This run uses the IHP SG13G2 PDK with a modified .lib file. The gates' delay, capacitance and power values were changed, so the results differ from those of the original IHP SG13G2. The other PDK files (.lef, .gds, wire RC) are unchanged.

### src/rtl/onehot_line_counter_pkg.sv
// Shared constants and state encoding for the one-hot line counter.
package onehot_pkg;
  localparam int NUM_LINES = 8;
  localparam int IDX_W     = 3;

  typedef enum logic [0:0] {
    RUN = 1'b0,
    CLR = 1'b1
  } state_e;
endpackage

### src/rtl/onehot_line_counter_if.sv
// Bundle of data, readout and status signals between the decoder-side master and the counter block.
interface onehot_line_counter_if #(
  parameter int CNT_W = 16
);
  logic                              in_valid;
  logic [onehot_pkg::NUM_LINES-1:0]  in_onehot;
  logic                              clear;
  logic                              busy;
  logic                              rd_req;
  logic [onehot_pkg::IDX_W-1:0]      rd_idx;
  logic                              rd_valid;
  logic [CNT_W-1:0]                  rd_data;
  logic [onehot_pkg::NUM_LINES-1:0]  sat;
  logic                              err_zero;
  logic                              err_multi;

  modport master (
    output in_valid, in_onehot, clear, rd_req, rd_idx,
    input  busy, rd_valid, rd_data, sat, err_zero, err_multi
  );

  modport slave (
    input  in_valid, in_onehot, clear, rd_req, rd_idx,
    output busy, rd_valid, rd_data, sat, err_zero, err_multi
  );
endinterface

### src/rtl/onehot_line_counter_enc.sv
// Combinational one-hot classifier: line index of the set bit plus zero / multi-hot indications.
module onehot_encoder
  import onehot_pkg::*;
(
  input  logic [NUM_LINES-1:0] i_word,
  output logic [IDX_W-1:0]     o_idx,
  output logic                 o_is_zero,
  output logic                 o_is_multi
);

  logic [IDX_W-1:0] w_idx;

  // OR of indices is exact for a one-hot word; the value is unused otherwise.
  always_comb begin
    w_idx = '0;
    for (int i = 0; i < NUM_LINES; i++) begin
      if (i_word[i]) w_idx = w_idx | IDX_W'(i);
    end
  end

  assign o_idx      = w_idx;
  assign o_is_zero  = ~|i_word;
  assign o_is_multi = |(i_word & (i_word - NUM_LINES'(1)));

endmodule

### src/rtl/onehot_line_counter.sv
// Per-line saturating hit counters fed by a one-hot word, with sticky error flags,
// registered readout and an 8-cycle sequenced clear sweep.
module onehot_line_counter
  import onehot_pkg::*;
#(
  parameter int CNT_W = 16
) (
  input  logic                    clk,
  input  logic                    rst_n,
  onehot_line_counter_if.slave    bus
);

  localparam logic [0:0]       S_RUN   = RUN;
  localparam logic [0:0]       S_CLR   = CLR;
  localparam logic [CNT_W-1:0] CNT_MAX = '1;
  localparam logic [IDX_W-1:0] PTR_END = IDX_W'(NUM_LINES - 1);

  logic [0:0]           r_state;
  logic [IDX_W-1:0]     r_ptr;
  logic                 r_busy;
  logic [CNT_W-1:0]     r_cnt [NUM_LINES];
  logic [NUM_LINES-1:0] r_sat;
  logic                 r_err_zero;
  logic                 r_err_multi;
  logic                 r_rd_valid;
  logic [CNT_W-1:0]     r_rd_data;

  logic [IDX_W-1:0]     w_idx;
  logic                 w_is_zero;
  logic                 w_is_multi;

  onehot_encoder u_enc (
    .i_word     (bus.in_onehot),
    .o_idx      (w_idx),
    .o_is_zero  (w_is_zero),
    .o_is_multi (w_is_multi)
  );

  always_ff @(posedge clk or negedge rst_n) begin
    if (!rst_n) begin
      r_state     <= S_RUN;
      r_ptr       <= '0;
      r_busy      <= 1'b0;
      r_sat       <= '0;
      r_err_zero  <= 1'b0;
      r_err_multi <= 1'b0;
      r_rd_valid  <= 1'b0;
      r_rd_data   <= '0;
      for (int i = 0; i < NUM_LINES; i++) r_cnt[i] <= '0;
    end else begin
      // Readout samples the counter before any update on this edge.
      r_rd_valid <= bus.rd_req;
      if (bus.rd_req) r_rd_data <= r_cnt[bus.rd_idx];

      case (r_state)
        S_RUN: begin
          if (bus.clear) begin
            r_state     <= S_CLR;
            r_busy      <= 1'b1;
            r_ptr       <= '0;
            r_err_zero  <= 1'b0;
            r_err_multi <= 1'b0;
          end else if (bus.in_valid) begin
            if (w_is_zero) begin
              r_err_zero <= 1'b1;
            end else if (w_is_multi) begin
              r_err_multi <= 1'b1;
            end else if (r_cnt[w_idx] == CNT_MAX) begin
              r_sat[w_idx] <= 1'b1;
            end else begin
              r_cnt[w_idx] <= r_cnt[w_idx] + CNT_W'(1);
            end
          end
        end
        S_CLR: begin
          r_cnt[r_ptr] <= '0;
          r_sat[r_ptr] <= 1'b0;
          r_ptr        <= r_ptr + IDX_W'(1);
          if (r_ptr == PTR_END) begin
            r_state <= S_RUN;
            r_busy  <= 1'b0;
          end
        end
        default: begin
          r_state <= S_RUN;
          r_busy  <= 1'b0;
        end
      endcase
    end
  end

  assign bus.busy      = r_busy;
  assign bus.rd_valid  = r_rd_valid;
  assign bus.rd_data   = r_rd_data;
  assign bus.sat       = r_sat;
  assign bus.err_zero  = r_err_zero;
  assign bus.err_multi = r_err_multi;

endmodule
### src/flat_wrapper.sv
// flat-port wrapper written by rule: the top's interface ports become plain ports
module onehot_line_counter_flat import onehot_pkg::*;
#(
  parameter int CNT_W = 16
)
  (clk, rst_n, bus_in_valid, bus_in_onehot, bus_clear, bus_rd_req, bus_rd_idx, bus_busy, bus_rd_valid, bus_rd_data, bus_sat, bus_err_zero, bus_err_multi);
  onehot_line_counter_if #(.CNT_W(CNT_W)) bus_i ();
  input  logic clk;
  input  logic rst_n;
  input wire logic [$bits(bus_i.in_valid)-1:0] bus_in_valid;
  input wire logic [$bits(bus_i.in_onehot)-1:0] bus_in_onehot;
  input wire logic [$bits(bus_i.clear)-1:0] bus_clear;
  input wire logic [$bits(bus_i.rd_req)-1:0] bus_rd_req;
  input wire logic [$bits(bus_i.rd_idx)-1:0] bus_rd_idx;
  output wire logic [$bits(bus_i.busy)-1:0] bus_busy;
  output wire logic [$bits(bus_i.rd_valid)-1:0] bus_rd_valid;
  output wire logic [$bits(bus_i.rd_data)-1:0] bus_rd_data;
  output wire logic [$bits(bus_i.sat)-1:0] bus_sat;
  output wire logic [$bits(bus_i.err_zero)-1:0] bus_err_zero;
  output wire logic [$bits(bus_i.err_multi)-1:0] bus_err_multi;
  assign bus_i.in_valid = bus_in_valid;
  assign bus_i.in_onehot = bus_in_onehot;
  assign bus_i.clear = bus_clear;
  assign bus_i.rd_req = bus_rd_req;
  assign bus_i.rd_idx = bus_rd_idx;
  assign bus_busy = bus_i.busy;
  assign bus_rd_valid = bus_i.rd_valid;
  assign bus_rd_data = bus_i.rd_data;
  assign bus_sat = bus_i.sat;
  assign bus_err_zero = bus_i.err_zero;
  assign bus_err_multi = bus_i.err_multi;
  onehot_line_counter #(.CNT_W(CNT_W)) u_core (.clk(clk), .rst_n(rst_n), .bus(bus_i));
endmodule
### config.mk
export PLATFORM = ihp-sg13g2
export DESIGN_NAME = onehot_line_counter_flat
export DESIGN_NICKNAME = d
export VERILOG_FILES = /design/src/rtl/onehot_line_counter_pkg.sv /design/src/rtl/onehot_line_counter_if.sv /design/src/rtl/onehot_line_counter_enc.sv /design/src/rtl/onehot_line_counter.sv /design/src/flat_wrapper.sv
export SDC_FILE = /design/constraint.sdc
export NUM_CORES = 1
export LEC_CHECK = 0
export BUFFER_PORTS_ARGS = -buffer_cell sg13g2_buf_2
export CORE_MARGIN = 20
export CORE_UTILIZATION = 41
export DETAILED_ROUTE_END_ITERATION = 8
export GPL_TIMING_DRIVEN = 0
export LIB_FILES = /design/modified/sg13g2_stdcell_typ_1p20V_25C.lib
export PLACE_DENSITY = 0.63
export RECOVER_POWER = 100
export SLEW_MARGIN = 20
export SYNTH_ARGS = -nofsm -noshare
export SYNTH_HDL_FRONTEND = slang
export SYNTH_SLANG_ARGS = --single-unit
### constraint.sdc
create_clock -name clk -period 3.8 [get_ports clk]
set_clock_uncertainty 0.2 [all_clocks]
set_input_delay 0.19 -clock clk [delete_from_list [all_inputs] [get_ports clk]]
set_output_delay 0.19 -clock clk [all_outputs]
set_load 0.1 [all_outputs]
### ihp-sg13g2_excerpts/config.mk
# From ihp-sg13g2/config.mk (excerpt)
# A value set with ?= is a default, which the design's own settings replace.
export DONT_USE_CELLS += \
sg13g2_lgcp_1 \
sg13g2_sighold \
sg13g2_slgcp_1 \
sg13g2_dfrbp_2
export IO_PLACER_V ?= Metal2
export IO_PLACER_H ?= Metal3
export CORE_MARGIN ?= 17.5
export PLACE_DENSITY ?= 0.65
export MIN_ROUTING_LAYER    ?= Metal2
export MAX_ROUTING_LAYER    ?= Metal5
### ihp-sg13g2_excerpts/tech.lef
# From ihp-sg13g2/lef/sg13g2_tech.lef (excerpt)
LAYER Metal1
  TYPE ROUTING ;
  DIRECTION HORIZONTAL ;
  PITCH 0.42 ;
  WIDTH 0.16 ;
END Metal1
LAYER Metal2
  TYPE ROUTING ;
  DIRECTION VERTICAL ;
  PITCH 0.48 ;
  WIDTH 0.20 ;
END Metal2
LAYER Metal3
  TYPE ROUTING ;
  DIRECTION HORIZONTAL ;
  PITCH 0.42 ;
  WIDTH 0.20 ;
END Metal3
LAYER Metal4
  TYPE ROUTING ;
  DIRECTION VERTICAL ;
  PITCH 0.48 ;
  WIDTH 0.20 ;
END Metal4
LAYER Metal5
  TYPE ROUTING ;
  DIRECTION HORIZONTAL ;
  PITCH 0.42 ;
  WIDTH 0.20 ;
END Metal5
# From ihp-sg13g2/lef/sg13g2_stdcell.lef (excerpt)
SITE CoreSite
  CLASS CORE ;
  SIZE 0.48 BY 3.78 ;
END CoreSite
### ihp-sg13g2_excerpts/setRC.tcl
# From ihp-sg13g2/setRC.tcl (excerpt)
# Resistance in kohm and capacitance in pF, per um of wire. Final timing uses extracted values instead.
set_layer_rc -layer Metal2 -resistance 2.53519E-03 -capacitance 1.69121E-04
set_layer_rc -layer Metal3 -resistance 1.54329E-03 -capacitance 1.82832E-04
set_layer_rc -layer Metal4 -resistance 6.31424E-04 -capacitance 1.66454E-04
set_layer_rc -layer Metal5 -resistance 6.84051E-04 -capacitance 8.57431E-05
set_wire_rc -signal -resistance 2.07259E-03 -capacitance 1.73072E-04
set_wire_rc -clock -resistance 2.48603E-03 -capacitance 1.44812E-04
### ihp-sg13g2_excerpts/modified/cells.lib
/* modified .lib (not the original values) */
/* Excerpt of the modified library that the flow read. Cells: for some kinds of gate, the type with
   the most instances after synthesis (run 1). It also covers part of the worst setup path after
   synthesis (run 1). Delay tables are given for some arcs of that path, cut to the rows and columns
   near its slews and loads. Of an arc's conditions, only those that set its delay on the path are
   kept. Further tables are examples, with their first few index points only. Everything else is
   left out. */
/* /design/modified/sg13g2_stdcell_typ_1p20V_25C.lib (modified) */
library (sg13g2_stdcell_typ_1p20V_25C) {
  delay_model : table_lookup;
  capacitive_load_unit (1,pf);
  leakage_power_unit : "1pW";
  time_unit : "1ns";
  voltage_unit : "1V";
  nom_voltage : 1.2;
  power_lut_template (POWER_7x7ds1) {
    variable_1 : input_transition_time;
    variable_2 : total_output_net_capacitance;
  }
  lu_table_template (TIMING_DELAY_7x7ds1) {
    variable_1 : input_net_transition;
    variable_2 : total_output_net_capacitance;
  }
  power_lut_template (passive_POWER_7x1ds1) {
    variable_1 : input_transition_time;
  }
  cell (sg13g2_a21oi_1) {
    area : 9.072;
    cell_leakage_power : 145.386;
    pin (Y) {
      direction : "output";
      function : "!((A1*A2)+B1)";
    }
    pin (A1) {
      direction : "input";
      capacitance : 0.0022303;
    }
    pin (A2) {
      direction : "input";
      capacitance : 0.00225662;
    }
    pin (B1) {
      direction : "input";
      capacitance : 0.00212993;
    }
  }
  cell (sg13g2_a221oi_1) {
    area : 14.5152;
    pin (Y) {
      direction : "output";
      function : "!((A1*A2)+(B1*B2)+C1)";
      timing () {
        related_pin : "B2";
        timing_sense : negative_unate;
        timing_type : combinational;
        when : "(A1 * !A2 * B1 * !C1)";
        cell_rise (TIMING_DELAY_7x7ds1) {
          index_1 ("0.0186, 0.0966, 0.174");
          index_2 ("0.001, 0.0234");
          values ( \
            "0.115923, 0.331452", \
            "0.147168, 0.364597", \
            "0.170088, 0.393488" \
          );
        }
      }
    }
    pin (A1) {
      direction : "input";
      capacitance : 0.00219525;
    }
    pin (A2) {
      direction : "input";
      capacitance : 0.00222183;
    }
    pin (B1) {
      direction : "input";
      capacitance : 0.00216415;
    }
    pin (B2) {
      direction : "input";
      capacitance : 0.00223524;
    }
    pin (C1) {
      direction : "input";
      capacitance : 0.00211337;
    }
  }
  cell (sg13g2_and2_1) {
    area : 9.072;
    cell_leakage_power : 96.327;
    pin (X) {
      direction : "output";
      function : "(A*B)";
      timing () {
        related_pin : "A";
        timing_sense : positive_unate;
        timing_type : combinational;
        cell_rise (TIMING_DELAY_7x7ds1) {
          index_1 ("0.0186, 0.0966");
          index_2 ("0.001, 0.0234, 0.039");
          values ( \
            "0.0954684, 0.194518, 0.25745", \
            "0.141822, 0.242273, 0.305096" \
          );
        }
      }
      internal_power () {
        related_pin : "B";
        rise_power (POWER_7x7ds1) {
          index_1 ("0.0186, 0.0966, 0.174");
          index_2 ("0.001, 0.0234, 0.039");
          values ( \
            "0.00484723, 0.00509689, 0.00509834", \
            "0.0046943, 0.00491779, 0.00497755", \
            "0.00466645, 0.00485274, 0.0048743" \
          );
        }
      }
    }
    pin (A) {
      direction : "input";
      capacitance : 0.00239001;
    }
    pin (B) {
      direction : "input";
      capacitance : 0.00238395;
    }
  }
  cell (sg13g2_buf_1) {
    area : 7.2576;
    cell_leakage_power : 110.317;
    pin (X) {
      direction : "output";
      function : "A";
    }
    pin (A) {
      direction : "input";
      capacitance : 0.00219549;
    }
  }
  cell (sg13g2_buf_4) {
    area : 14.5152;
    pin (X) {
      direction : "output";
      function : "A";
      timing () {
        related_pin : "A";
        timing_sense : positive_unate;
        timing_type : combinational;
        cell_fall (TIMING_DELAY_7x7ds1) {
          index_1 ("0.0186, 0.0966, 0.174, 0.3294");
          index_2 ("0.001, 0.0936, 0.156");
          values ( \
            "0.081178, 0.16464, 0.210677", \
            "0.129799, 0.214572, 0.260813", \
            "0.161883, 0.249367, 0.295567", \
            "0.207537, 0.301319, 0.347679" \
          );
        }
      }
    }
    pin (A) {
      direction : "input";
      capacitance : 0.00359109;
    }
  }
  cell (sg13g2_dfrbpq_1) {
    area : 48.9888;
    cell_leakage_power : 694.302;
    pin (Q) {
      direction : "output";
      function : "IQ";
      timing () {
        related_pin : "CLK";
        timing_sense : non_unate;
        timing_type : rising_edge;
        cell_rise (TIMING_DELAY_7x7ds1) {
          index_1 ("0.0186, 0.0966, 0.174");
          index_2 ("0.001, 0.0234");
          values ( \
            "0.243847, 0.345627", \
            "0.302457, 0.405135", \
            "0.342501, 0.44499" \
          );
        }
      }
    }
    pin (CLK) {
      direction : "input";
      capacitance : 0.0026035;
      internal_power () {
        rise_power (passive_POWER_7x1ds1) {
          index_1 ("0.0186, 0.0966, 0.174");
          values ( \
            "0.0079537, 0.00767556, 0.00769457" \
          );
        }
      }
    }
    pin (D) {
      direction : "input";
      capacitance : 0.00133444;
    }
    pin (RESET_B) {
      direction : "input";
      capacitance : 0.00478146;
    }
    ff (IQ,IQN) {
      clear : "RESET_B'";
      clocked_on : "CLK";
      next_state : "D";
    }
  }
  cell (sg13g2_inv_1) {
    area : 5.4432;
    cell_leakage_power : 90.7246;
    pin (Y) {
      direction : "output";
      function : "!(A)";
      timing () {
        related_pin : "A";
        timing_sense : negative_unate;
        timing_type : combinational;
        cell_rise (TIMING_DELAY_7x7ds1) {
          index_1 ("0.0186, 0.0966");
          index_2 ("0.001, 0.0234");
          values ( \
            "0.0228268, 0.0942356", \
            "0.0442151, 0.141391" \
          );
        }
      }
    }
    pin (A) {
      direction : "input";
      capacitance : 0.00301082;
    }
  }
  cell (sg13g2_mux2_1) {
    area : 18.144;
    cell_leakage_power : 214.315;
    pin (X) {
      direction : "output";
      function : "(!S*A0)+(S*A1)";
      timing () {
        related_pin : "S";
        timing_sense : negative_unate;
        timing_type : combinational;
        when : "(A0 * !A1)";
        cell_fall (TIMING_DELAY_7x7ds1) {
          index_1 ("0.0186, 0.0966");
          index_2 ("0.001, 0.0234");
          values ( \
            "0.261967, 0.386853", \
            "0.325065, 0.449814" \
          );
        }
      }
      internal_power () {
        related_pin : "S";
        rise_power (POWER_7x7ds1) {
          index_1 ("0.0186, 0.0966");
          index_2 ("0.001, 0.0234, 0.039");
          values ( \
            "0.00862293, 0.0089845, 0.00901063", \
            "0.00853616, 0.00887939, 0.00893487" \
          );
        }
      }
    }
    pin (A0) {
      direction : "input";
      capacitance : 0.00272494;
    }
    pin (A1) {
      direction : "input";
      capacitance : 0.00282692;
    }
    pin (S) {
      direction : "input";
      capacitance : 0.0049493;
    }
  }
  cell (sg13g2_nand2_1) {
    area : 7.2576;
    cell_leakage_power : 86.1203;
    pin (Y) {
      direction : "output";
      function : "!(A*B)";
    }
    pin (A) {
      direction : "input";
      capacitance : 0.00253962;
    }
    pin (B) {
      direction : "input";
      capacitance : 0.00262075;
    }
  }
  cell (sg13g2_nand4_1) {
    area : 10.8864;
    pin (Y) {
      direction : "output";
      function : "!(A*B*C*D)";
      timing () {
        related_pin : "B";
        timing_sense : negative_unate;
        timing_type : combinational;
        cell_fall (TIMING_DELAY_7x7ds1) {
          index_1 ("0.0186, 0.0966, 0.174");
          index_2 ("0.001, 0.0234");
          values ( \
            "0.106123, 0.371305", \
            "0.144686, 0.419025", \
            "0.172149, 0.464277" \
          );
        }
      }
    }
    pin (A) {
      direction : "input";
      capacitance : 0.00252651;
    }
    pin (B) {
      direction : "input";
      capacitance : 0.0026491;
    }
    pin (C) {
      direction : "input";
      capacitance : 0.00266558;
    }
    pin (D) {
      direction : "input";
      capacitance : 0.00263942;
    }
  }
  cell (sg13g2_nor2_2) {
    area : 10.8864;
    pin (Y) {
      direction : "output";
      function : "!(A+B)";
      timing () {
        related_pin : "A";
        timing_sense : negative_unate;
        timing_type : combinational;
        cell_rise (TIMING_DELAY_7x7ds1) {
          index_1 ("0.0186, 0.0966");
          index_2 ("0.001, 0.0234, 0.039");
          values ( \
            "0.0555464, 0.149746, 0.2137", \
            "0.0884466, 0.193026, 0.258102" \
          );
        }
      }
    }
    pin (A) {
      direction : "input";
      capacitance : 0.00464266;
    }
    pin (B) {
      direction : "input";
      capacitance : 0.00448346;
    }
  }
  cell (sg13g2_nor2b_1) {
    area : 9.072;
    cell_leakage_power : 144.586;
    pin (Y) {
      direction : "output";
      function : "!(A+!B_N)";
    }
    pin (A) {
      direction : "input";
      capacitance : 0.00233878;
    }
    pin (B_N) {
      direction : "input";
      capacitance : 0.00181274;
    }
  }
  cell (sg13g2_o21ai_1) {
    area : 9.072;
    cell_leakage_power : 100.046;
    pin (Y) {
      direction : "output";
      function : "!((A1+A2)*B1)";
      timing () {
        related_pin : "A1";
        timing_sense : negative_unate;
        timing_type : combinational;
        cell_rise (TIMING_DELAY_7x7ds1) {
          index_1 ("0.0186, 0.0966");
          index_2 ("0.001, 0.0234, 0.039");
          values ( \
            "0.0882308, 0.295188, 0.436899", \
            "0.12586, 0.337962, 0.480047" \
          );
        }
      }
    }
    pin (A1) {
      direction : "input";
      capacitance : 0.00289953;
    }
    pin (A2) {
      direction : "input";
      capacitance : 0.00287292;
    }
    pin (B1) {
      direction : "input";
      capacitance : 0.00276028;
    }
  }
  cell (sg13g2_or2_1) {
    area : 9.072;
    cell_leakage_power : 93.0649;
    pin (X) {
      direction : "output";
      function : "(A+B)";
    }
    pin (A) {
      direction : "input";
      capacitance : 0.00259219;
    }
    pin (B) {
      direction : "input";
      capacitance : 0.00241198;
    }
  }
  cell (sg13g2_or3_1) {
    area : 12.7008;
    pin (X) {
      direction : "output";
      function : "(A+B+C)";
      timing () {
        related_pin : "C";
        timing_sense : positive_unate;
        timing_type : combinational;
        cell_fall (TIMING_DELAY_7x7ds1) {
          index_1 ("0.0186, 0.0966");
          index_2 ("0.001, 0.0234");
          values ( \
            "0.150938, 0.251062", \
            "0.189349, 0.290346" \
          );
        }
      }
    }
    pin (A) {
      direction : "input";
      capacitance : 0.00272394;
    }
    pin (B) {
      direction : "input";
      capacitance : 0.00265401;
    }
    pin (C) {
      direction : "input";
      capacitance : 0.00252323;
    }
  }
  cell (sg13g2_xnor2_1) {
    area : 14.5152;
    cell_leakage_power : 225.93;
    pin (Y) {
      direction : "output";
      function : "!(A^B)";
      timing () {
        related_pin : "A";
        timing_sense : non_unate;
        timing_type : combinational;
        cell_rise (TIMING_DELAY_7x7ds1) {
          index_1 ("0.0186, 0.0966, 0.174");
          index_2 ("0.001, 0.0234");
          values ( \
            "0.104984, 0.359781", \
            "0.15814, 0.421865", \
            "0.191161, 0.475488" \
          );
        }
      }
    }
    pin (A) {
      direction : "input";
      capacitance : 0.00483474;
    }
    pin (B) {
      direction : "input";
      capacitance : 0.00437595;
    }
  }
}
(results with the modified .lib)
-- Cells and area after synthesis (run 1), for the excerpt's cell types
- instances and area (cell ; number ; total area (sq um)):
    dfrbpq_1 ; 160 ; 7838.2
    mux2_1 ; 149 ; 2703.5
    and2_1 ; 88 ; 798.3
    nor2b_1 ; 74 ; 671.3
    a21oi_1 ; 51 ; 462.7
    buf_1 ; 46 ; 333.8
    nand2_1 ; 35 ; 254.0
    o21ai_1 ; 31 ; 281.2
    inv_1 ; 19 ; 103.4
    a221oi_1 ; 13 ; 188.7
    buf_4 ; 12 ; 174.2
    or2_1 ; 10 ; 90.7
    xnor2_1 ; 8 ; 116.1
    nand4_1 ; 5 ; 54.4
    or3_1 ; 3 ; 38.1
    nor2_2 ; 3 ; 32.7
    other types (21) ; 232 ; 3831.2
    all cells ; 939 ; 17972.6

-- Worst setup path after synthesis (run 1), arc by arc
Ideal clock, no wire load.
- path kind: input to register
- arrival at the input port: 0.1900 ns
- arc by arc (cell ; timing arc ; transitions ; input slew (ns) ; load (pF) ; arc delay (ns)):
    buf_8 ; A->X ; fall->fall ; 0.0000 ; 0.0256 ; 0.0816
    or4_1 ; A->X ; fall->fall ; 0.0319 ; 0.0034 ; 0.2683
    buf_4 ; A->X ; fall->fall ; 0.0583 ; 0.0150 ; 0.1187
    nor2_2 ; A->Y ; fall->rise ; 0.0363 ; 0.0037 ; 0.0748
    buf_4 ; A->X ; rise->rise ; 0.0629 ; 0.0214 ; 0.1448
    a221oi_1 ; A2->Y ; rise->fall ; 0.0522 ; 0.0024 ; 0.0817
    or2_1 ; B->X ; fall->fall ; 0.0745 ; 0.0045 ; 0.1597
    a221oi_1 ; B2->Y ; fall->rise ; 0.0447 ; 0.0026 ; 0.1416
    buf_2 ; A->X ; rise->rise ; 0.1115 ; 0.0123 ; 0.1505
    nand4_1 ; B->Y ; rise->fall ; 0.0526 ; 0.0034 ; 0.1522
    buf_4 ; A->X ; fall->fall ; 0.1571 ; 0.0297 ; 0.1818
    or3_1 ; C->X ; fall->fall ; 0.0546 ; 0.0034 ; 0.1796
    buf_4 ; A->X ; fall->fall ; 0.0491 ; 0.0222 ; 0.1194
    nand3b_1 ; C->Y ; fall->rise ; 0.0426 ; 0.0084 ; 0.0950
    buf_8 ; A->X ; rise->rise ; 0.0933 ; 0.0468 ; 0.1433
    buf_16 ; A->X ; rise->rise ; 0.0513 ; 0.0500 ; 0.1060
    mux2_1 ; S->X ; rise->fall ; 0.0361 ; 0.0013 ; 0.2780
- data arrival time: 2.6673 ns
- data required time: 3.3932 ns
- slack: 0.7258 ns

(results with the modified .lib)
==> impl_metrics.toml, run 1 <==
[status]
outcome = "complete, but fails checks"
violations = "fanout limit"

[clock_network]
cts_sinks = 160
cts_tree = "done"
htreeDepth = 5
insertion_delay_ns = 0.51
clock-root-buffer = "buf_8"
clk_pin_slew_worst_paths_ns = 0.04
cts_buffer_depth = 3
cts-buffers-inserted = 49

[floorplanning]
tap_cells = 0
initial_core_util_pct = 42.2
die_h_microns = 249
rows = 54
dieArea_sq_mm = 0.0622
die_x_microns = 249
core_region_area_sq_mm = 0.0426
io_pins = 44

[setup_path]
cpLargestDelayFamily = "buffers and inverters"
path_cells = "buf_2 -> buf_2 -> buf_1 -> buf_2 -> buf_1 -> o21ai_1 -> a21oi_1 -> o21ai_1 -> a221oi_1 -> buf_2 -> nand4_1 -> buf_4 -> or3_1 -> buf_4 -> nand3b_1 -> buf_8 -> buf_16 -> buf_4 -> mux2_1"
worstSetupPathType = "primary input to flip-flop"
crit_slowest_cell = "mux2_1"
arrival_ns = 3.84
worstPathRequired_ns = 3.90
crit_fanout = 8
crit_buf_inv = 11
start_kind = "primary input"
slowest_delay_ns = 0.38
crit_top_cell = "buf_2"
end_kind = "flip-flop"

[sta]
fin_crit_ns = 3.74
setup_violations = 0
worst_slew_pin_slew_ns = 0.714
tns_ns = 0
maxSlewHeadroom_pct = 71.5
period_share_pct = 98.3
slew_viol_final = 0
finalHoldViolations = 0
fmax_ghz = 0.268
drv_fanout = 1

[synthesis]
synth_seq_area_share_pct = 43.6
synth_nets = 955
ys.flop_type = "dfrbpq_1"
syn_area_sq_mm = 0.0180
netlist_instances = 939
yosysWarnings = 1
yosys.cell_types.count = 37
ys_ff_latch = 160
synth_area_per_cell_sq_um = 19.1

[detailed_routing]
postRouteAntennaNets = 0
dr.pass1.iters = 5
post_drt_wl_per_cell_microns = 43.2
routed.top_layer = "Metal5"
wl_metal2_microns = 21000
dr_wl_metal3_microns = 24400
drc = 0
drt-total-wl_microns = 48800
route.metal4.wl_microns = 3110
vias_per_cell = 7.23
vias = 8175
initialDrtViolationCount = 584

[place]
gp_congestion = 0.513
dpl_cell_area_sq_mm = 0.0189
io_buffers = 34
dp_hpwl_microns = 36400

[cells_and_area]
final_layout_size_suffix_gt1_share_pct = 13.3
area_delta_synth_final_pct = 15.1
final_area_sq_mm = 0.0207
layout_commonest_cell = "dfrbpq_1"
antenna_cells = 0
fill_cells = 2427
layout_common_cells = "160 x dfrbpq_1, 157 x buf_1, 149 x mux2_1"
fin_nets = 1148

[pwr]
pwr-share-comb_pct = 16.1
p_leak_nw = 1200
pwr-share-seq_pct = 42.1
power_density_mw_per_mm2 = 196
finalPower_mw = 4.04
power.switching_mw = 1.08
ir_worst_vdd_uv = 3110
p_sw_share_pct = 26.8
internal_power_mw = 2.96
pwr-share-clk_pct = 41.8

[global_route]
gr-total-overflow = 0
grt_pass1_vias = 8273
grt_pass1_wl_microns = 69600
grt_max_degree = 17
antenna_found_initial = 0
track_usage_pct = 10.4

[flow_run]
cap_violations = 0

[worst_hold_path]
hold_path_class = "primary input to flip-flop"
[tightest hold or removal path: cells and delay by family]
kind	cells	cell delay, ns
compound gates	3	0.35
buf+inv	1	0.07
simple gates	1	0.07
[cells by family (layout without fill, tap and decap cells)]
| kind of cell | after synthesis | in the layout | share of synthesized area (%) |
|---|---|---|---|
| flip-flops | 160 | 160 | 43.6 |
| AO/OA/AOI/OAI | 123 | 123 | 6.94 |
| buffers and inverters | 122 | 313 | 8.70 |
| multiplexers | 181 | 181 | 21.8 |
| AND/OR/NAND/NOR | 339 | 339 | 17.8 |
| XOR/XNOR | 14 | 14 | 1.13 |
[final timing paths]
kind                                                    end                             from  cells after the start  slack, ns
setup / recovery               u_core.r_cnt[76]$_DFFE_PN0P_                 bus_in_onehot[2]                     19       0.06
hold / removal             u_core.bus.err_multi$_DFFE_PN0P_                 bus_in_onehot[7]                      5       0.08
setup reg to reg               u_core.r_cnt[76]$_DFFE_PN0P_    u_core.r_cnt[113]$_DFFE_PN0P_                     15       0.33
hold reg to reg             u_core.bus.err_zero$_DFFE_PN0P_  u_core.bus.err_zero$_DFFE_PN0P_                      2       0.22
max in group asynchronous      u_core.r_cnt[64]$_DFFE_PN0P_                            rst_n                      5       2.26
min in group asynchronous       u_core.r_ptr[2]$_DFFE_PN0P_                            rst_n                      3       0.27
[routing by layer]
metal / vias up / GRT usage (%)
Metal2: 3935 / 23.3
Metal5: - / 0.0782
Metal4: 29 / 0.331
Metal1: 3820 / -
Metal3: 391 / 18.5
[metrics by stage]
stage | instances | setup slack, ns | hold slack, ns | util (%)
floorplan | 939 | 0.726 | 0.0403 | -
global placement | 973 | -0.0196 | 0.127 | 42.9
detailed placement | 1059 | -1.18 | 0.131 | 44.4
CTS | 1121 | 0.0250 | 0.0363 | 48.3
global route | 1130 | -0.00131 | 0.0495 | 48.5
finish | 1130 | 0.0630 | 0.0829 | 48.5
[Yosys cell counts (3+ instances only)]
cell type,count,area [sq um]
a21o_1,6,76.2
buf_4,12,174
or3_1,3,38.1
nand2b_1,13,118
inv_1,19,103
nor2b_1,74,671
nand2_1,35,254
and4_1,4,58.1
mux4_1,32,1220
and2_1,88,798
buf_1,46,334
nor2_1,39,283
dfrbpq_1,160,7840
xnor2_1,8,116
a21oi_1,51,463
mux2_1,149,2700
xor2_1,6,87.1
nand4_1,5,54.4
buf_8,15,354
a22oi_1,22,239
a221oi_1,13,189
and3_1,5,63.5
or4_1,4,58.1
nor3_2,4,65.3
or2_1,10,90.7
buf_2,21,191
buf_16,9,408
nor4_2,7,152
nand3_1,24,218
nor2_2,3,32.7
nor3_1,6,54.4
nand3b_1,11,140
o21ai_1,31,281
[cell type report]
| cell class | instances | area [sq um] | share of cell area [%] |
|---|---|---|---|
| multi-input cells | 657 | 8580 | 41.5 |
| flip-flops and latches | 160 | 7840 | 37.9 |
| clock buffers | 49 | 1500 | 7.27 |
| repair buffers | 142 | 1200 | 5.79 |
| inverters | 19 | 103 | 0.500 |
| plain buffers | 103 | 1470 | 7.09 |
[repair_timing]
action / CTS / global route
setup buffers: 7 / 9
endpoints found under the hold margin: 14 / 0
pin swaps: 5 / 4
hold buffers: 6 / 0
setup endpoints to repair: 72 / 70
resized for setup: 14 / 16
[flip-flops by register name, indices dropped and copies added (netlist names)]
name	cells
u_core.r_ptr	3
u_core.bus.busy	1
u_core.bus.err_zero	1
u_core.bus.rd_valid	1
u_core.bus.err_multi	1
u_core.r_state	1
u_core.r_cnt	128
u_core.bus.sat	8
u_core.bus.rd_data	16
[power by group through the flow]
| stage | sequential, mW | clock [mW] | combinational [mW] |
|---|---|---|---|
| finish | 1.70 | 1.69 | 0.650 |
| detailed placement | 1.72 | 0 | 0.644 |
| global placement | 1.73 | 0 | 0.581 |
| floorplan | 1.84 | 0 | 0.234 |
| global route | 1.71 | 1.76 | 0.695 |
| CTS | 1.70 | 1.69 | 0.651 |
No activity file was read; power rests on OpenSTA's default activity.
==> inputs of run 2 (changes only) <==
--- a/config.mk
+++ b/config.mk
@@ -6,13 +6,15 @@
 export NUM_CORES = 1
 export LEC_CHECK = 0
 export BUFFER_PORTS_ARGS = -buffer_cell sg13g2_buf_2
+export CELL_PAD_IN_SITES_DETAIL_PLACEMENT = 1
+export CELL_PAD_IN_SITES_GLOBAL_PLACEMENT = 1
 export CORE_MARGIN = 20
 export CORE_UTILIZATION = 41
+export CTS_CLUSTER_DIAMETER = 100
 export DETAILED_ROUTE_END_ITERATION = 8
 export GPL_TIMING_DRIVEN = 0
 export LIB_FILES = /design/modified/sg13g2_stdcell_typ_1p20V_25C.lib
-export PLACE_DENSITY = 0.63
-export RECOVER_POWER = 100
+export PLACE_DENSITY = 0.72
 export SLEW_MARGIN = 20
 export SYNTH_ARGS = -nofsm -noshare
 export SYNTH_HDL_FRONTEND = slang
(results with the modified .lib)
==> impl_metrics.toml, run 2 (same netlist as run 1, synthesis figures left out) <==
[status]
outcome = "complete, but fails checks"
violations = "fanout limit"

[setup_path]
end_kind = "flip-flop"
slowest_delay_ns = 0.39
crit_slowest_cell = "mux2_1"
cpLargestDelayFamily = "simple AND/OR/NAND/NOR gates"
start_kind = "primary input"
arrival_ns = 3.82
crit_buf_inv = 9
crit_fanout = 8
reg2reg_from = "u_core.r_cnt[80]$_DFFE_PN0P_"
worstSetupPathType = "primary input to flip-flop"
worstPathRequired_ns = 3.89
path_cells = "buf_16 -> buf_16 -> buf_4 -> or4_1 -> buf_4 -> buf_1 -> nor2_2 -> buf_1 -> a221oi_1 -> nand2b_1 -> or4_1 -> nor4_2 -> nor3_2 -> buf_8 -> buf_16 -> buf_1 -> mux2_1"
crit_start = "bus_in_onehot[3]"

[cells_and_area]
fill_cells = 2702
antenna_cells = 0
layout_commonest_cell = "dfrbpq_1"
top_register = "u_core.r_cnt"
largest_reg_flops = 128
fin_nets = 1151
finalCoreUtilization_pct = 48.8
area_delta_synth_final_pct = 15.7
final_cells = 1133
final_layout_size_suffix_gt1_share_pct = 16.1
layout_common_cells = "160 x dfrbpq_1, 149 x mux2_1, 127 x buf_1"

[floorplanning]
tap_cells = 0
initial_core_util_pct = 42.2
io_pins = 44
die_h_microns = 249
rows = 54
die_x_microns = 249
core_region_area_sq_mm = 0.0426
dieArea_sq_mm = 0.0622

[sta]
period_share_pct = 98.3
drv_fanout = 1
fin_crit_ns = 3.73
tns_ns = 0
maxSlewHeadroom_pct = 73.2
worst_slew_pin_slew_ns = 0.673
setup_violations = 0
fmax_ghz = 0.268
slew_viol_final = 0
finalHoldViolations = 0

[clock_network]
cts-buffers-inserted = 49
cts_tree = "done"
clock-root-buffer = "buf_8"
clk_pin_slew_worst_paths_ns = 0.04
insertion_delay_ns = 0.50
cts_sinks = 160
cts_buffer_depth = 3
htreeDepth = 5

[global_route]
antenna_found_initial = 0
grt_max_degree = 17
gr-total-overflow = 0
grt_pass1_wl_microns = 72100
grt_pass1_vias = 8514
track_usage_pct = 10.8

[place]
gp_congestion = 0.481
dp_hpwl_microns = 39500
io_buffers = 34
place_inst = 1058

[pwr]
power_density_mw_per_mm2 = 193
ir_worst_vdd_uv = 3440
p_leak_nw = 1130

[flow_run]
cap_violations = 0

[detailed_routing]
drc = 0
drt-total-wl_microns = 50900
postRouteAntennaNets = 0
initialDrtViolationCount = 596
post_drt_wl_per_cell_microns = 44.9
dr.pass1.iters = 5
vias = 8198
vias_per_cell = 7.24

[worst_hold_path]
hold_path_class = "primary input to asynchronous set/reset pin"
run 2: changes by cell type in the layout (fill, tap and decap cells not counted), moves of 2 or more:
cell   delta
buf_8     +2
buf_1    -30
buf_4     -2
buf_2    +32
run 2: report_power, final:
part	internal (mW)	switching, mW
combinational	0.161	0.460
sequential	1.69	0.0145
clock	1.11	0.570
run 2: what timing repair did:
item / in CTS / in global routing
setup endpoints to repair: 94 / 64
hold endpoints to repair: 13 / 0
setup buffers: 11 / 8
gates resized for setup: 24 / 12
hold buffers: 7 / 0
pin swaps: 6 / 7
run 2: worst paths after layout:
path	end	slack (ns)	depth (start not counted)
max	u_core.r_cnt[94]$_DFFE_PN0P_	0.07	17
min	u_core.r_cnt[45]$_DFFE_PN0P_	0.04	2
max reg2reg	u_core.r_cnt[125]$_DFFE_PN0P_	0.30	16
min reg2reg	u_core.bus.sat[3]$_DFFE_PN0P_	0.23	2
max in group asynchronous	u_core.r_cnt[57]$_DFFE_PN0P_	2.24	5
min in group clk	u_core.bus.rd_valid$_DFF_PN0_	0.12	2
run 2: routing by layer:
metal   GRT usage [%]  routed length (microns)  part of all wire, %
Metal5         0.0782                      135                 0.27
Metal2           25.5                    24100                   47
Metal4           1.27                     3610                  7.1
Metal3           17.4                    23000                   45
run 2: cell type report:
type / count / area [sq um] / area share, %
inverters: 19 / 103 / 0.497
multi-input cells: 657 / 8580 / 41.3
plain buffers: 103 / 1470 / 7.07
clock buffers: 49 / 1500 / 7.23
repair buffers: 145 / 1300 / 6.26
flip-flops and latches: 160 / 7840 / 37.7
run 2: metrics by stage:
stage | cell area (sq um) | hold slack (ns) | setup slack [ns] | power, mW
3_3_place_gp | 18300 | 0.128 | 0.116 | 2.26
3_5_place_dp | 18900 | 0.129 | -1.09 | 2.33
5_1_grt | 20800 | 0.0338 | -0.00295 | 4.13
2_1_floorplan | 18000 | 0.0403 | 0.726 | 2.08
6_report | 20800 | 0.0410 | 0.0662 | 4.01
4_1_cts | 20700 | 0.0200 | 0.0161 | 4.01
run 2: worst reg2reg max path: stages (launching register included):
cell	delay [ns]
dfrbpq_1	0.36
mux2_1	0.26
a22oi_1	0.08
inv_1	0.06
a22oi_1	0.12
a221oi_1	0.20
buf_2	0.19
nand4_1	0.21
buf_4	0.18
buf_4	0.13
or3_1	0.20
buf_4	0.16
nand3b_1	0.13
buf_8	0.16
buf_16	0.11
buf_4	0.17
mux2_1	0.36
==> inputs of run 3 (changes only) <==
--- a/config.mk
+++ b/config.mk
@@ -5,12 +5,13 @@
 export SDC_FILE = /design/constraint.sdc
 export NUM_CORES = 1
 export LEC_CHECK = 0
-export BUFFER_PORTS_ARGS = -buffer_cell sg13g2_buf_2
+export BUFFER_PORTS_ARGS = -buffer_cell sg13g2_buf_4
 export CELL_PAD_IN_SITES_DETAIL_PLACEMENT = 1
 export CELL_PAD_IN_SITES_GLOBAL_PLACEMENT = 1
 export CORE_MARGIN = 20
 export CORE_UTILIZATION = 41
 export CTS_CLUSTER_DIAMETER = 100
+export CTS_CLUSTER_SIZE = 6
 export DETAILED_ROUTE_END_ITERATION = 8
 export GPL_TIMING_DRIVEN = 0
 export LIB_FILES = /design/modified/sg13g2_stdcell_typ_1p20V_25C.lib
(results with the modified .lib)
==> impl_metrics.toml, run 3 (same netlist as run 1, synthesis figures left out) <==
[setup_path]
start_kind = "primary input"
crit_slowest_cell = "mux2_1"
rr_endpoint = "u_core.r_cnt[70]$_DFFE_PN0P_"
crit_top_cell = "buf_4"
slowest_delay_ns = 0.46
worstSetupPathType = "primary input to flip-flop"
r2r_cells = 16
crit_fanout = 8
arrival_ns = 3.77
end_kind = "flip-flop"
reg2reg_from = "u_core.r_cnt[113]$_DFFE_PN0P_"
ff2ff_setup_slack_ns = 0.36
path_cells = "buf_8 -> nor2_1 -> buf_4 -> buf_1 -> mux2_1 -> a22oi_1 -> and3_1 -> a221oi_1 -> nand4_1 -> buf_4 -> buf_4 -> or3_1 -> buf_4 -> nand3b_1 -> buf_8 -> buf_16 -> buf_4 -> mux2_1"
worstPathRequired_ns = 3.89

[cells_and_area]
fin_nets = 1156
antenna_cells = 0
largest_reg_flops = 128
final_layout_size_suffix_gt1_share_pct = 15.8
finalCoreUtilization_pct = 49.3
final_area_sq_mm = 0.0210
area_delta_synth_final_pct = 16.9
layout_commonest_cell = "dfrbpq_1"
layout_common_cells = "160 x dfrbpq_1, 149 x mux2_1, 133 x buf_1"
ff_latch_area_sq_mm = 0.00784
fill_cells = 2729
top_register = "u_core.r_cnt"
multi_input_area_sq_mm = 0.00858

[sta]
finalHoldViolations = 0
worst_slew_pin_slew_ns = 0.699
rsz0062_at_grt = "false"
hold-worst-slack_ns = 0.0966
fin_crit_ns = 3.68
fmax_ghz = 0.272
period_share_pct = 96.8
tns_ns = 0
maxSlewHeadroom_pct = 72.1
setup_violations = 0
slew_viol_final = 0
drv_fanout = 1

[flow_run]
cap_violations = 0

[worst_hold_path]
hold_path_class = "primary input to flip-flop"
worstHoldPathCells = 7
hold_path_startpoint = "bus_in_onehot[5]"
holdPathEnd = "u_core.bus.err_multi$_DFFE_PN0P_"

[detailed_routing]
vias_per_cell = 7.14
initialDrtViolationCount = 517
post_drt_wl_per_cell_microns = 44.3
dr_wl_metal3_microns = 23200
drt-total-wl_microns = 50400
postRouteAntennaNets = 0
route.metal4.wl_microns = 3450
vias = 8120
drc = 0
dr.pass1.iters = 4
wl_metal2_microns = 23700

[place]
dp_hpwl_microns = 39500
io_buffers = 34
gp_congestion = 0.494
dpl_cell_area_sq_mm = 0.0191

[clock_network]
cts-buffers-inserted = 49
insertion_delay_ns = 0.50
cts_buffer_depth = 3
cts_sinks = 160
clk_pin_slew_worst_paths_ns = 0.04
cts_tree = "done"
htreeDepth = 5
clock-root-buffer = "buf_8"

[global_route]
grt_pass1_vias = 8585
antenna_found_initial = 0
grt_max_degree = 17
gr-total-overflow = 0
track_usage_pct = 10.8
grt_pass1_wl_microns = 72500

[status]
violations = "fanout limit"
outcome = "complete, but fails checks"

[floorplanning]
die_h_microns = 249
dieArea_sq_mm = 0.0622
die_x_microns = 249
initial_core_util_pct = 42.2
io_pins = 44
tap_cells = 0
core_region_area_sq_mm = 0.0426
rows = 54

[pwr]
p_leak_nw = 1120
ir_worst_vdd_uv = 2310
finalPower_mw = 4.03
power_density_mw_per_mm2 = 192
run 3: area by class of cell:
cell class,count,area share [%]
Buffer,103,6.99
Clock buffer,49,7.16
Inverter,19,0.492
Multi-Input combinational cell,657,40.8
Sequential cell,160,37.3
Timing Repair Buffer,150,7.25
run 3: critical path, delay by kind of cell:
kind,cells,cell delay (ns)
buf+inv,9,1.54
mux,2,0.82
simple gates,5,0.86
compound gates,2,0.35
run 3: worst max-delay path by stage:
| stage | start | to | slack, ns | depth (start not counted) |
|---|---|---|---|---|
| detailed placement | bus_in_onehot[3] | u_core.r_cnt[78]$_DFFE_PN0P_ | -1.14 | 20 |
| CTS | bus_in_onehot[3] | u_core.r_cnt[57]$_DFFE_PN0P_ | 0.02 | 20 |
| global route | bus_in_onehot[7] | u_core.r_cnt[5]$_DFFE_PN0P_ | 0.04 | 19 |
| finish | bus_in_onehot[1] | u_core.r_cnt[70]$_DFFE_PN0P_ | 0.12 | 18 |
| global placement | bus_in_onehot[6] | u_core.r_cnt[88]$_DFFE_PN0P_ | 0.09 | 14 |
| floorplan | bus_in_onehot[5] | u_core.r_cnt[8]$_DFFE_PN0P_ | 0.73 | 17 |
run 3: timing repair:
item / 4_1_cts / 5_1_grt
hold buffers: 7 / 0
setup endpoints to repair: 110 / 70
setup buffers: 8 / 15
gates resized for setup: 21 / 14
endpoints found under the hold margin: 13 / 0
pin swaps: 5 / 8
run 3: report_power, final:
group / internal [mW] / switching, mW
sequential: 1.69 / 0.0152
clock: 1.11 / 0.577
combinational: 0.177 / 0.456
total: 2.98 / 1.05
run 3: stage by stage:
step           setup slack [ns]  cells
2_1_floorplan             0.726    939
3_3_place_gp             0.0852    973
3_5_place_dp              -1.14   1059
4_1_cts                  0.0196   1123
5_1_grt                  0.0436   1138
6_report                  0.123   1138
run 3: layer usage:
layer	up-vias	global-route usage [%]	share of wire, %
Metal1	3843	-	-
Metal2	3945	25.2	47
Metal3	318	17.6	46
Metal4	14	1.21	6.8
Metal5	-	0	0.073
